--- src/rtl/shift_seq_ctrl_if.sv ---
// shift_seq_ctrl_if: command, shifter-control and result bundle for the shift sequencer
//   slave  : controller view (cmd_* in / cmd_ready out, sh_* out / sh_d_out in, res_* out / res_ready in)
//   master : environment view, directions mirrored
interface shift_seq_ctrl_if #(parameter int AMT_W = 3);
  logic             cmd_valid;
  logic             cmd_ready;
  logic [2:0]       cmd_op;
  logic [AMT_W-1:0] cmd_amt;
  logic [7:0]       cmd_data;
  logic [2:0]       sh_op;
  logic [1:0]       sh_shamt;
  logic [7:0]       sh_d_in;
  logic [7:0]       sh_d_out;
  logic             res_valid;
  logic             res_ready;
  logic [7:0]       res_data;
  logic             res_err;
  modport slave (
    input  cmd_valid, cmd_op, cmd_amt, cmd_data, sh_d_out, res_ready,
    output cmd_ready, sh_op, sh_shamt, sh_d_in, res_valid, res_data, res_err
  );
  modport master (
    output cmd_valid, cmd_op, cmd_amt, cmd_data, sh_d_out, res_ready,
    input  cmd_ready, sh_op, sh_shamt, sh_d_in, res_valid, res_data, res_err
  );
endinterface

--- src/rtl/shift_seq_ctrl.sv ---
// shift_seq_ctrl: sequences LOAD and bounded-shamt shift opcodes to an 8-bit shifter for arbitrary shift amounts
//   clk, reset : clock, synchronous active-high reset
//   bus.cmd_*  : command handshake (op, amount, data)
//   bus.sh_*   : shifter control (op, shamt, load data) and shifter register readback
//   bus.res_*  : result handshake (data, illegal-op flag)
//   Macro SHIFT_ZERO_SKIP_EN: stop shifting early once the shifter register reads zero
module shift_seq_ctrl #(
  parameter int MAX_STEP = 3,
  parameter int AMT_W    = 3
) (
  input logic             clk,
  input logic             reset,
  shift_seq_ctrl_if.slave bus
);
  localparam logic [2:0] OP_NOP = 3'b000;
  localparam logic [2:0] OP_LOAD = 3'b001;
  localparam logic [AMT_W-1:0] MAX = AMT_W'(MAX_STEP);
  typedef enum logic [1:0] {IDLE, LOAD, SHIFT, DONE} state_t;
  state_t state_q, state_d;
  logic [2:0] op_q, op_d;
  logic [AMT_W-1:0] rem_q, rem_d, step;
  logic [7:0] data_q, data_d;
  logic err_q, err_d, res_valid_q, res_valid_d, skip, take;
`ifdef SHIFT_ZERO_SKIP_EN
  assign skip = bus.sh_d_out == 8'h00;
`else
  assign skip = 1'b0;
`endif
  assign step = rem_q < MAX ? rem_q : MAX;
  assign take = res_valid_q && bus.res_ready;
  always_ff @(posedge clk) begin
    if (reset) begin
      state_q     <= IDLE;
      op_q        <= OP_NOP;
      rem_q       <= '0;
      data_q      <= 8'h00;
      err_q       <= 1'b0;
      res_valid_q <= 1'b0;
    end else begin
      state_q     <= state_d;
      op_q        <= op_d;
      rem_q       <= rem_d;
      data_q      <= data_d;
      err_q       <= err_d;
      res_valid_q <= res_valid_d;
    end
  end
  // res_valid rises one cycle after entering DONE so sh_d_out has settled under NOP
  always_comb begin
    state_d       = state_q;
    op_d          = op_q;
    rem_d         = rem_q;
    data_d        = data_q;
    err_d         = err_q;
    res_valid_d   = res_valid_q;
    bus.cmd_ready = 1'b0;
    bus.sh_op     = OP_NOP;
    bus.sh_shamt  = 2'd0;
    bus.sh_d_in   = 8'h00;
    case (state_q)
      IDLE: begin
        bus.cmd_ready = 1'b1;
        if (bus.cmd_valid) begin
          op_d    = bus.cmd_op;
          rem_d   = bus.cmd_amt;
          data_d  = bus.cmd_data;
          err_d   = !(bus.cmd_op inside {3'b010, 3'b011, 3'b100});
          state_d = LOAD;
        end
      end
      LOAD: begin
        bus.sh_op   = OP_LOAD;
        bus.sh_d_in = data_q;
        state_d     = (!err_q && rem_q != '0) ? SHIFT : DONE;
      end
      SHIFT: begin
        if (skip) state_d = DONE;
        else begin
          bus.sh_op    = op_q;
          bus.sh_shamt = step[1:0];
          rem_d        = rem_q - step;
          state_d      = rem_q <= MAX ? DONE : SHIFT;
        end
      end
      DONE: begin
        res_valid_d = !take;
        if (take) begin
          state_d = IDLE;
          err_d   = 1'b0;
        end
      end
      default: state_d = IDLE;
    endcase
  end
  assign bus.res_valid = res_valid_q;
  assign bus.res_err   = err_q;
  assign bus.res_data  = res_valid_q ? bus.sh_d_out : 8'h00;
endmodule

--- src/flat_wrapper.sv ---
// flat-port wrapper written by rule: the top's interface ports become plain ports
module shift_seq_ctrl_flat 
#(
  parameter int MAX_STEP = 3,
  parameter int AMT_W    = 3
)
  (clk, reset, bus_cmd_valid, bus_cmd_op, bus_cmd_amt, bus_cmd_data, bus_sh_d_out, bus_res_ready, bus_cmd_ready, bus_sh_op, bus_sh_shamt, bus_sh_d_in, bus_res_valid, bus_res_data, bus_res_err);
  shift_seq_ctrl_if #(.AMT_W(AMT_W)) bus_i ();
  input logic clk;
  input logic reset;
  input wire logic [$bits(bus_i.cmd_valid)-1:0] bus_cmd_valid;
  input wire logic [$bits(bus_i.cmd_op)-1:0] bus_cmd_op;
  input wire logic [$bits(bus_i.cmd_amt)-1:0] bus_cmd_amt;
  input wire logic [$bits(bus_i.cmd_data)-1:0] bus_cmd_data;
  input wire logic [$bits(bus_i.sh_d_out)-1:0] bus_sh_d_out;
  input wire logic [$bits(bus_i.res_ready)-1:0] bus_res_ready;
  output wire logic [$bits(bus_i.cmd_ready)-1:0] bus_cmd_ready;
  output wire logic [$bits(bus_i.sh_op)-1:0] bus_sh_op;
  output wire logic [$bits(bus_i.sh_shamt)-1:0] bus_sh_shamt;
  output wire logic [$bits(bus_i.sh_d_in)-1:0] bus_sh_d_in;
  output wire logic [$bits(bus_i.res_valid)-1:0] bus_res_valid;
  output wire logic [$bits(bus_i.res_data)-1:0] bus_res_data;
  output wire logic [$bits(bus_i.res_err)-1:0] bus_res_err;
  assign bus_i.cmd_valid = bus_cmd_valid;
  assign bus_i.cmd_op = bus_cmd_op;
  assign bus_i.cmd_amt = bus_cmd_amt;
  assign bus_i.cmd_data = bus_cmd_data;
  assign bus_i.sh_d_out = bus_sh_d_out;
  assign bus_i.res_ready = bus_res_ready;
  assign bus_cmd_ready = bus_i.cmd_ready;
  assign bus_sh_op = bus_i.sh_op;
  assign bus_sh_shamt = bus_i.sh_shamt;
  assign bus_sh_d_in = bus_i.sh_d_in;
  assign bus_res_valid = bus_i.res_valid;
  assign bus_res_data = bus_i.res_data;
  assign bus_res_err = bus_i.res_err;
  shift_seq_ctrl #(.MAX_STEP(MAX_STEP), .AMT_W(AMT_W)) u_core (.clk(clk), .reset(reset), .bus(bus_i));
endmodule
--- config.mk ---
export PLATFORM = ihp-sg13g2
export DESIGN_NAME = shift_seq_ctrl_flat
export DESIGN_NICKNAME = d
export VERILOG_FILES = /design/src/rtl/shift_seq_ctrl_if.sv /design/src/rtl/shift_seq_ctrl.sv /design/src/flat_wrapper.sv
export SDC_FILE = /design/constraint.sdc
export NUM_CORES = 1
export LEC_CHECK = 0
export BUFFER_PORTS_ARGS = -buffer_cell sg13g2_buf_2
export CAP_MARGIN = 0
export CORE_MARGIN = 25
export CORE_UTILIZATION = 43
export DETAILED_ROUTE_END_ITERATION = 8
export PLACE_DENSITY_LB_ADDON = 0.25
export SETUP_SLACK_MARGIN = 0.5
export SYNTH_ARGS = -nofsm -noshare
export SYNTH_HDL_FRONTEND = slang
export SYNTH_SLANG_ARGS = --single-unit
--- constraint.sdc ---
create_clock -name clk -period 0.8 [get_ports clk]
set_input_delay 0.08 -clock clk [delete_from_list [all_inputs] [get_ports clk]]
set_output_delay 0.08 -clock clk [all_outputs]
set_load 0.02 [all_outputs]
Word level (Yosys, flattened, before mapping) --
Index checks and enable logic that the tools add are counted.
Storage, ports and cells: bits of input ports 26, output and inout port bits 24, word-level logic and storage cells 47, bits in registers 18
Operators by class: equal/unequal tests 8, add/subtract/negate cells 1, reductions and logical operators 14, muxes and demuxes 16, order comparisons 2
Operator list (number):
- $mux 8 | 2
- $pmux 3 s2 | 2
- $pmux 2 s4 | 1
- $eq 3x2->1 const B | 2
- $mux 2 | 3
- $mux 3 | 2
- $reduce_and 2->1 | 3
- $reduce_bool 3->1 | 2
- $mux 1 | 5
- $eq 2x2->1 const B | 2
- $reduce_bool 2->1 | 2
- $eq 3x3->1 const B | 1
- $le 3x2->1 const B | 1
- $logic_not 1->1 | 3
- $lt 3x2->1 const B | 1
- $reduce_and 3->1 | 1
- $sub 3x3->3 | 1
- $eq 2x1->1 const B | 1
- $logic_and 1x1->1 | 2
- $logic_not 2->1 | 1
- $ne 2x1->1 const B | 1
- $ne 2x2->1 const B | 1
- $pmux 1 s2 | 1

Depth between registers and ports, before layout --
Gate-level depths: netlist of the first run.
word-level depth 5, mapped depth 6, mapped depth without buffers 4

Least setup slack after synthesis of the first run --
OpenSTA, ideal clock, no wires.
path kind register to register, start register u_core.state_q[0], end register u_core.err_q, in the netlist u_core.bus.res_err, arrival time 760 ps, setup time 128 ps, buffers on the path 2, slack -88 ps, required time 672 ps, cell stages (with the launch flop) 7, cell sequence dfrbpq_1 buf_16 nor2_2 and2_2 buf_8 nand3b_1 o21ai_1
Between the ends: word-level cells in the longest chain between the ends 3, elaborated cells on any way between the ends 7, classes of those cells eq/ne (3); mux (1); reduce/logical (3)
RTL lines:
- from (decl) | line shift_seq_ctrl.sv:19 | state_t state_q, state_d;
- from (signal assigned) | line shift_seq_ctrl.sv:40 | state_q <= state_d;
- $eq 2x2->1 / $logic_not 2->1 (equally long branches) | line shift_seq_ctrl.sv:60 | case (state_q)
- $ne 2x1->1 (no line) (tied with other cells)
- $reduce_and 3->1 (no line)
- to (signal assigned) | line shift_seq_ctrl.sv:44 | err_q <= err_d;
- to (decl) | line shift_seq_ctrl.sv:23 | logic err_q, err_d, res_valid_q, res_valid_d, skip, take;
Several ways; a longest one is shown, not always the timed one. A chain may end at the register's enable or synchronous reset.

Final worst setup path of the first run --
start register u_core.state_q[0], end output port bus_sh_d_in[0]
Between the ends: word-level cells in the longest chain between the ends 2
RTL lines:
- $eq 2x1->1 | line shift_seq_ctrl.sv:60
- $mux 8 | line shift_seq_ctrl.sv:60
- to (decl) | line flat_wrapper.sv:20 | output wire logic [$bits(bus_i.sh_d_in)-1:0] bus_sh_d_in;
No other way between the ends.

==> results.ini, run 1 <==
[critical_path]
cp_max_fo = 6
crit_path_start_kind = flop
end_kind = output port
max_stage_delay_ps = 210
critical_path_class = flop to output port
crit_path_top_delay_cell = dfrbpq_2
crit_top_cell = buf_8
crit_chain = nor2b_2, buf_8, and2_2, buf_8
cp.required_ps = 720
arrival_ps = 840

[detailed_routing]
route.metal4.wl_um = 142
ant_nets = 0
routed-via-count = 1124
drt-metal2-wl_um = 3107
drt-pass1-iter-count = 4
route.detailed.drc = 0
routedWlPerCell_um = 25.53
metal3_length_um = 2208
drtIter0Drc = 75
wl_um = 5490
via_per_inst = 5.228

[cts]
cts_tree = built
root_buffer = buf_2
cts_sinks = 18
cts_inserted_buffers = 5
worstSkewPairLatency_ps = 190
htree_levels = 2
ctsHoldBuffers = 0
clk_pin_slew_ps = 70
clockBufferDepth = 2

[floorplanning]
die_x_um = 115.5
taps = 0
placementRows = 16
fp.dieH_um = 115.5
initial_core_util_pct = 47.08
ios = 50
die_area_um2 = 13340
core_area_um2 = 3919

[yosys]
yosysTopAreaCell = dfrbpq_1
yosys_warnings = 1
yosysUniqueCellTypes = 25
synth_area_um2 = 1845
synthCells = 124
synth_area_leaders = dfrbpq_1 (48%), nand2_1 (11%), and2_1 (9.3%)
synth_top_cell_area_share_pct = 47.79
avgSynthCellArea_um2 = 14.88
synth-seq-area-share_pct = 47.79
synth-seq-cells = 18

[cells_and_area]
multi_input_area_um2 = 892.7
drive_above_1_share_pct = 46.51
diodes = 0
seq_area_um2 = 889.1
syn2layout_area_growth_pct = 70.21
fillers = 169
final_nets = 240

[timing]
period_minus_slack_ps = 917.8
slew_viol_final = 0
fmax_mhz = 1090
fin_crit_sh_pct = 114.7
setup_violations = 32
finalClockSkew_ps = 7.447
layout_setup_ws_ps = -117.8
worst_pin_slew_ps = 151.1
hold_viol_final = 0
slew_headroom_pct = 93.98
finalSetupTns_ps = -2511
rsz0062_at_grt = yes
drv_fanout = 0

[global_route]
track_usage_pct = 5.553
grt_max_degree = 9
antenna_found_initial = 0
grt_pass1_wl_um = 8136
grt_pass1_vias = 1126
grt-ovfl-total = 0

[run_status]
status = finished, violations left
failed_checks = setup timing

[placed_design]
dpl.hpwl_um = 4014
dp_slack_ps = 13.54
routabilityCongestion = 0.5942
port_buffers = 49

[power_and_ir_drop]
power_leakage_nw = 82.65
ir_drop_v = 0.003912
p_per_area_nw_per_um2 = 716.9

[min_path]
hold_class = primary input to flop

[run]
maxCapViolations = 0

## registers in the layout (all words and copies together) (netlist names)
register	count
u_core.bus.res_err	1
u_core.bus.res_valid	1
u_core.data_q	8
u_core.op_q	3
u_core.rem_q	3
u_core.state_q	2
## cell families after synthesis
family,Yosys count,share of synthesized area [%]
buffers and inverters,11,7.276
AND/OR/NAND/NOR,69,31.76
other,1,0.3933
flip-flops,18,47.79
AO/OA/AOI/OAI,25,12.78
## synth_stat cells, drive strengths merged
cell and n:
nand2 27, and2 20, dfrbpq 18, a21oi 17, buf 6, o21ai 6, inv 5, nor3 5
nor2 4, nor2b 4, nand2b 3, nand3 2, nand4 2, a21o 1, a221oi 1, nand3b 1
or2 1, tiehi 1
## placed cells by master, fill, tap and decap left out, types with 3 or more instances in the layout
cell / count
buf_2: 35
and2_2: 17
tiehi: 18
nand2_1: 23
o21ai_1: 6
inv_1: 7
and2_1: 3
buf_8: 32
nand2_2: 4
nand2b_1: 3
dfrbpq_2: 4
nor3_1: 3
dfrbpq_1: 14
buf_1: 10
a21oi_1: 16
## path summary, 6_finish.rpt
path / from / endpoint / slack [ps] / cells after the start
worst min register to register: u_core.data_q[1] / u_core.data_q[1] / 310 / 2
worst min-delay path: bus_cmd_data[0] / u_core.data_q[0] / 60 / 3
worst max register to register: u_core.state_q[1] / u_core.op_q[0] / -110 / 7
worst max-delay path: u_core.state_q[0] / bus_sh_d_in[0] / -120 / 4
## cell type report
cell class / instances / share of cell area (%)
repair buffers: 72 / 36.22
multi-input cells: 94 / 28.42
flip-flops and latches: 18 / 28.31
tie cells: 18 / 4.159
clock buffers: 6 / 1.675
inverters: 5 / 0.8666
clock inverters: 2 / 0.3466
## through the flow
step           cell area, um2  util [%]  hold WS, ps  std cells  total power [mW]
2_1_floorplan            2048         -        132.7        141             1.587
3_3_place_gp             2457     62.69        251.1        195             1.682
3_5_place_dp             2457     62.69        260.2        195             1.694
4_1_cts                  2919     74.49        53.30        211             2.159
5_1_grt                  3141     80.14        36.61        215             2.347
6_report                 3141     80.14        55.31        215             2.251
## per-layer routing
metal | GRT usage (%) | part of all wire [%] | up-vias
Metal5 | 0 | 0.56 | -
Metal1 | - | - | 582
Metal4 | 0 | 2.6 | 2
Metal2 | 14.91 | 57 | 514
Metal3 | 8.091 | 40 | 26
## worst max-delay path, delay by kind of cell, from the launching register on
kind                   cells  cell delay, ps
flip-flops                 1             210
buffers and inverters      2             190
AND/OR/NAND/NOR            2             260
## power breakdown
| group | switching, mW | internal (mW) |
|---|---|---|
| clock network | 0.213 | 0.146 |
| logic | 0.235 | 0.325 |
| registers | 0.0361 | 1.30 |
## timing repair
item | 4_1_cts | 5_1_grt
pin swaps | 5 | 6
endpoints found under the hold margin | 0 | 0
setup endpoints to repair | 42 | 42
setup buffers | 8 | 4
resized for setup | 31 | 22
(Power assumes the default switching activity.)
==> run 2, diff against run 1 <==
--- a/config.mk
+++ b/config.mk
@@ -10,7 +10,8 @@
 export CORE_MARGIN = 25
 export CORE_UTILIZATION = 43
 export DETAILED_ROUTE_END_ITERATION = 8
-export PLACE_DENSITY_LB_ADDON = 0.25
+export MAX_ROUTING_LAYER = Metal4
+export PLACE_DENSITY = 0.73
 export SETUP_SLACK_MARGIN = 0.5
 export SYNTH_ARGS = -nofsm -noshare
 export SYNTH_HDL_FRONTEND = slang
==> run 2 against run 1 <==
The run still ends with setup timing unresolved; sequential cell count is the same; power shrank 0.76%; setup slack lost 15 ps; sequential share of layout area grew 0.23 points; combinational power shrank 2%.
==> results.ini, run 2 (synthesized netlist as in run 1, its figures left out) <==
[run_status]
status = finished, violations left
failed_checks = setup timing

[critical_path]
crit_top_cell = buf_8
cp_max_fo = 4
crit_path_start_kind = flop
cp_top_family = buffers and inverters
path_buf_inv = 3
arrival_ps = 850
max_stage_delay_ps = 210
crit_chain = buf_8, nor2b_2, buf_2, and2_2, buf_8
crit_path_top_delay_cell = dfrbpq_2
critical_path_class = flop to output port
cp.required_ps = 720
end_kind = output port

[power_and_ir_drop]
power_leakage_nw = 82.20
ir_drop_v = 0.01371
p_per_area_nw_per_um2 = 717.2

[cells_and_area]
top_regs = u_core.data_q (8), u_core.op_q (3), u_core.rem_q (3)
layout_common_cells = buf_2 (39), buf_8 (30), nand2_1 (23)
drive_above_1_share_pct = 46.36
fin_util_pct = 79.49
fin_area_um2 = 3115
final_common_cell = buf_2
stdcell_count = 220
top_register = u_core.data_q
diodes = 0
syn2layout_area_growth_pct = 68.83
final_nets = 245
largest_reg_flops = 8

[timing]
worst_pin_slew_ps = 157.9
rsz0062_at_grt = yes
period_minus_slack_ps = 932.7
finalClockSkew_ps = 6.271
fin_crit_sh_pct = 116.6
slew_headroom_pct = 93.70
drv_fanout = 0
fmax_mhz = 1072
setup_violations = 31
slew_viol_final = 0
whs_ps = 58.16
hold_viol_final = 0
layout_setup_ws_ps = -132.7

[cts]
cts_tree = built
cts_inserted_buffers = 5
htree_levels = 2
ctsHoldBuffers = 0
clk_pin_slew_ps = 70
root_buffer = buf_2
clockBufferDepth = 2
worstSkewPairLatency_ps = 190
cts_sinks = 18

[global_route]
grt-ovfl-total = 0
grt_pass1_wl_um = 8049
antenna_found_initial = 0
grt_max_degree = 9
grt_pass1_vias = 1172
track_usage_pct = 7.549

[placed_design]
routabilityCongestion = 0.7395
place_inst = 196
port_buffers = 49
dpl.hpwl_um = 3937
placed_area_um2 = 2462
dp_slack_ps = 21.57

[floorplanning]
core_area_um2 = 3919
initial_core_util_pct = 47.08
taps = 0
die_area_um2 = 13340
placementRows = 16
die_x_um = 115.5
ios = 50
fp.dieH_um = 115.5

[detailed_routing]
routed-via-count = 1109
drtIter0Drc = 70
ant_nets = 0
wl_um = 5396
via_per_inst = 5.041
route.detailed.drc = 0
routedWlPerCell_um = 24.53
drt-pass1-iter-count = 4

[min_path]
hold_class = primary input to flop

[run]
maxCapViolations = 0

-- run 2: final timing paths --
kind	from	endpoint	slack, ps	depth (start not counted)
setup / recovery	u_core.state_q[1]	bus_sh_d_in[4]	-130	5
hold / removal	bus_cmd_data[2]	u_core.data_q[2]	60	3
setup reg to reg	u_core.state_q[1]	u_core.data_q[5]	-130	7
hold reg to reg	u_core.data_q[3]	u_core.data_q[3]	300	2
-- run 2: stage by stage --
step / power (mW) / setup TNS, ps
6_report: 2.234 / -3082
3_5_place_dp: 1.694 / 0
4_1_cts: 2.185 / -2004
5_1_grt: 2.331 / -5389
2_1_floorplan: 1.587 / -636.2
3_3_place_gp: 1.685 / 0
-- run 2: power breakdown --
group          total, mW  switching, mW  internal, mW
clock network      0.351          0.205         0.146
registers           1.33         0.0375          1.30
logic              0.549          0.235         0.313
-- run 2: what timing repair did --
| item | 4_1_cts | 5_1_grt |
|---|---|---|
| setup buffers | 12 | 4 |
| setup endpoints to repair | 42 | 42 |
| pin swaps | 5 | 3 |
| gates resized for setup | 37 | 12 |
-- run 2: layout make-up --
cell class                 count  area (um2)
timing repair buffer          77        1110
sequential                    18       889.1
multi-input combinational     94       894.5
inverter                       5       27.22
tie                           18       130.6
clock buffer                   6       52.62
fill                         172       803.8
clock inverter                 2       10.89
-- run 2: routing by layer --
metal	GRT usage (%)	routed length (um)
Metal3	8.039	2198
Metal4	0.06775	120
Metal5	-	0
Metal2	14.40	3077
-- run 2: worst min-delay path, stage by stage --
cell and delay [ps]:
buf_2 60, nand2_1 30, a21oi_1 50
==> run 3, diff against run 2 <==
--- a/config.mk
+++ b/config.mk
@@ -8,10 +8,10 @@
 export BUFFER_PORTS_ARGS = -buffer_cell sg13g2_buf_2
 export CAP_MARGIN = 0
 export CORE_MARGIN = 25
-export CORE_UTILIZATION = 43
+export CORE_UTILIZATION = 48
 export DETAILED_ROUTE_END_ITERATION = 8
 export MAX_ROUTING_LAYER = Metal4
-export PLACE_DENSITY = 0.73
+export PLACE_DENSITY = 0.77
 export SETUP_SLACK_MARGIN = 0.5
 export SYNTH_ARGS = -nofsm -noshare
 export SYNTH_HDL_FRONTEND = slang
==> constraint.sdc (replaced) <==
create_clock -name clk -period 1 [get_ports clk]
set_input_delay 0.1 -clock clk [delete_from_list [all_inputs] [get_ports clk]]
set_output_delay 0.1 -clock clk [all_outputs]
set_load 0.02 [all_outputs]
==> run 3 against run 2 <==
The run now ends clean; clock skew decreased by 3.1 ps; critical path depth fell by 1; combinational power down 23%; non-clock buffer count fell by 2; count of clock-buffer cells in the layout shrank 1; power decreased by 21%; critical endpoint unchanged.
==> results.ini, run 3 (synthesized netlist as in run 1, its figures left out) <==
[critical_path]
max_stage_delay_ps = 210
crit_chain = nor2b_2, buf_2, and2_2, buf_8
r2r_start = u_core.state_q[1]
reg2reg_depth = 6
crit_path_start_kind = flop
critical_path_class = flop to output port
cp.required_ps = 900
r2r_slack_ps = 100
path_buf_inv = 2
critical_path.startpoint = u_core.state_q[0]
critical_path_depth = 4
endpoint = bus_sh_d_in[4]
arrival_ps = 830
crit_path_top_delay_cell = dfrbpq_2
r2r-end = u_core.rem_q[1]
cp_max_fo = 3
cp_top_family = simple AND/OR/NAND/NOR gates
end_kind = output port

[floorplanning]
initial_core_util_pct = 49.66
taps = 0
die_area_um2 = 12540
die_x_um = 112
fp.dieH_um = 112
placementRows = 16
ios = 50
core_area_um2 = 3716

[timing]
setup_violations = 0
fmax_mhz = 1070
period_minus_slack_ps = 934.3
rsz0062_at_grt = yes
slew_viol_final = 0
slew_headroom_pct = 94.29
hold_viol_final = 0
drv_fanout = 0
finalSetupTns_ps = 0
fin_crit_sh_pct = 93.43
layout_setup_ws_ps = 65.67
whs_ps = 65.21
worst_pin_slew_ps = 143.1
finalClockSkew_ps = 3.195

[min_path]
hold_class = primary input to flop

[detailed_routing]
drtIter0Drc = 100
via_per_inst = 5.115
wl_um = 5298
ant_nets = 0
routed-via-count = 1110
drt-pass1-iter-count = 4
route.detailed.drc = 0
routedWlPerCell_um = 24.41

[cells_and_area]
final_common_cell = buf_2
top_register = u_core.data_q
drive_above_1_share_pct = 47.47
diodes = 0
fin_area_um2 = 3061
syn2layout_area_growth_pct = 65.88
stdcell_count = 217
fin_util_pct = 82.37
final_nets = 243
layout_common_cells = buf_2 (39), buf_8 (26), nand2_1 (24)
fillers = 144
top_regs = u_core.data_q (8), u_core.op_q (3), u_core.rem_q (3)
largest_reg_flops = 8

[cts]
clk_pin_slew_ps = 60
worstSkewPairLatency_ps = 200
root_buffer = buf_2
clockBufferDepth = 2
cts_inserted_buffers = 5
cts_sinks = 18
cts_tree = built
htree_levels = 2

[placed_design]
dp_slack_ps = 141.0
placed_area_um2 = 2424
routabilityCongestion = 0.7639
place_inst = 192
dpl.hpwl_um = 3791
port_buffers = 49

[run_status]
status = completed

[global_route]
grt_max_degree = 9
track_usage_pct = 8.261
antenna_found_initial = 0
grt-ovfl-total = 0
grt_pass1_wl_um = 7869
grt_pass1_vias = 1170

[power_and_ir_drop]
p_sw_share_pct = 21.72
p_per_area_nw_per_um2 = 574.0
power_leakage_nw = 73.92
seqPwrFrac_pct = 60.7
internal_power_mw = 1.375
combPwrFrac_pct = 23.9
ir_drop_v = 0.01022
p_switching_uw = 381.6
power_frac_clock_pct = 15.4
finalPower_mw = 1.757

[run]
maxCapViolations = 0

run 3: metal layers:
layer	wire length, um	GRT usage [%]
Metal2	2853	15.38
Metal3	2234	8.756
Metal4	210	0.4960
Metal5	0	-
run 3: final cells by class:
class	count	area [um2]	share of cell area [%]
Clock buffer	5	45.36	1.482
Clock inverter	2	10.89	0.3557
Inverter	5	27.22	0.8892
Multi-Input combinational cell	94	912.6	29.82
Sequential cell	18	889.1	29.05
Tie cell	18	130.6	4.268
Timing Repair Buffer	75	1045	34.14
run 3: worst min-delay path by stage:
stage | start | to | slack [ps] | cells past startpoint
after floorplan | reset | u_core.data_q[3] | 150 | 1
after global placement | bus_cmd_data[5] | u_core.data_q[5] | 270 | 3
after detailed placement | bus_cmd_data[5] | u_core.data_q[5] | 270 | 3
after CTS | bus_cmd_data[7] | u_core.data_q[7] | 60 | 3
after global routing | bus_cmd_data[5] | u_core.data_q[5] | 50 | 3
final | bus_cmd_data[4] | u_core.data_q[4] | 70 | 3
run 3: worst reg2reg max path, stage by stage (launching register included):
cell      delay (ps)
dfrbpq_2         220
buf_2            100
buf_1             90
or2_1            110
nor2b_2          130
nand2_2           60
a21oi_2           80
run 3: timing repair:
action	CTS	global route
hold buffers	0	0
setup buffers	15	3
endpoints found under the hold margin	0	0
endpoints found under the setup margin	42	42
pin swaps	6	8
gates resized for setup	37	12
run 3: power by group through the flow:
stage / clock network [mW] / logic [mW] / registers (mW)
2_1_floorplan: 0 / 0.191 / 1.08
5_1_grt: 0.311 / 0.454 / 1.07
6_report: 0.270 / 0.420 / 1.07
3_3_place_gp: 0 / 0.256 / 1.08
3_5_place_dp: 0 / 0.260 / 1.08
4_1_cts: 0.280 / 0.386 / 1.06
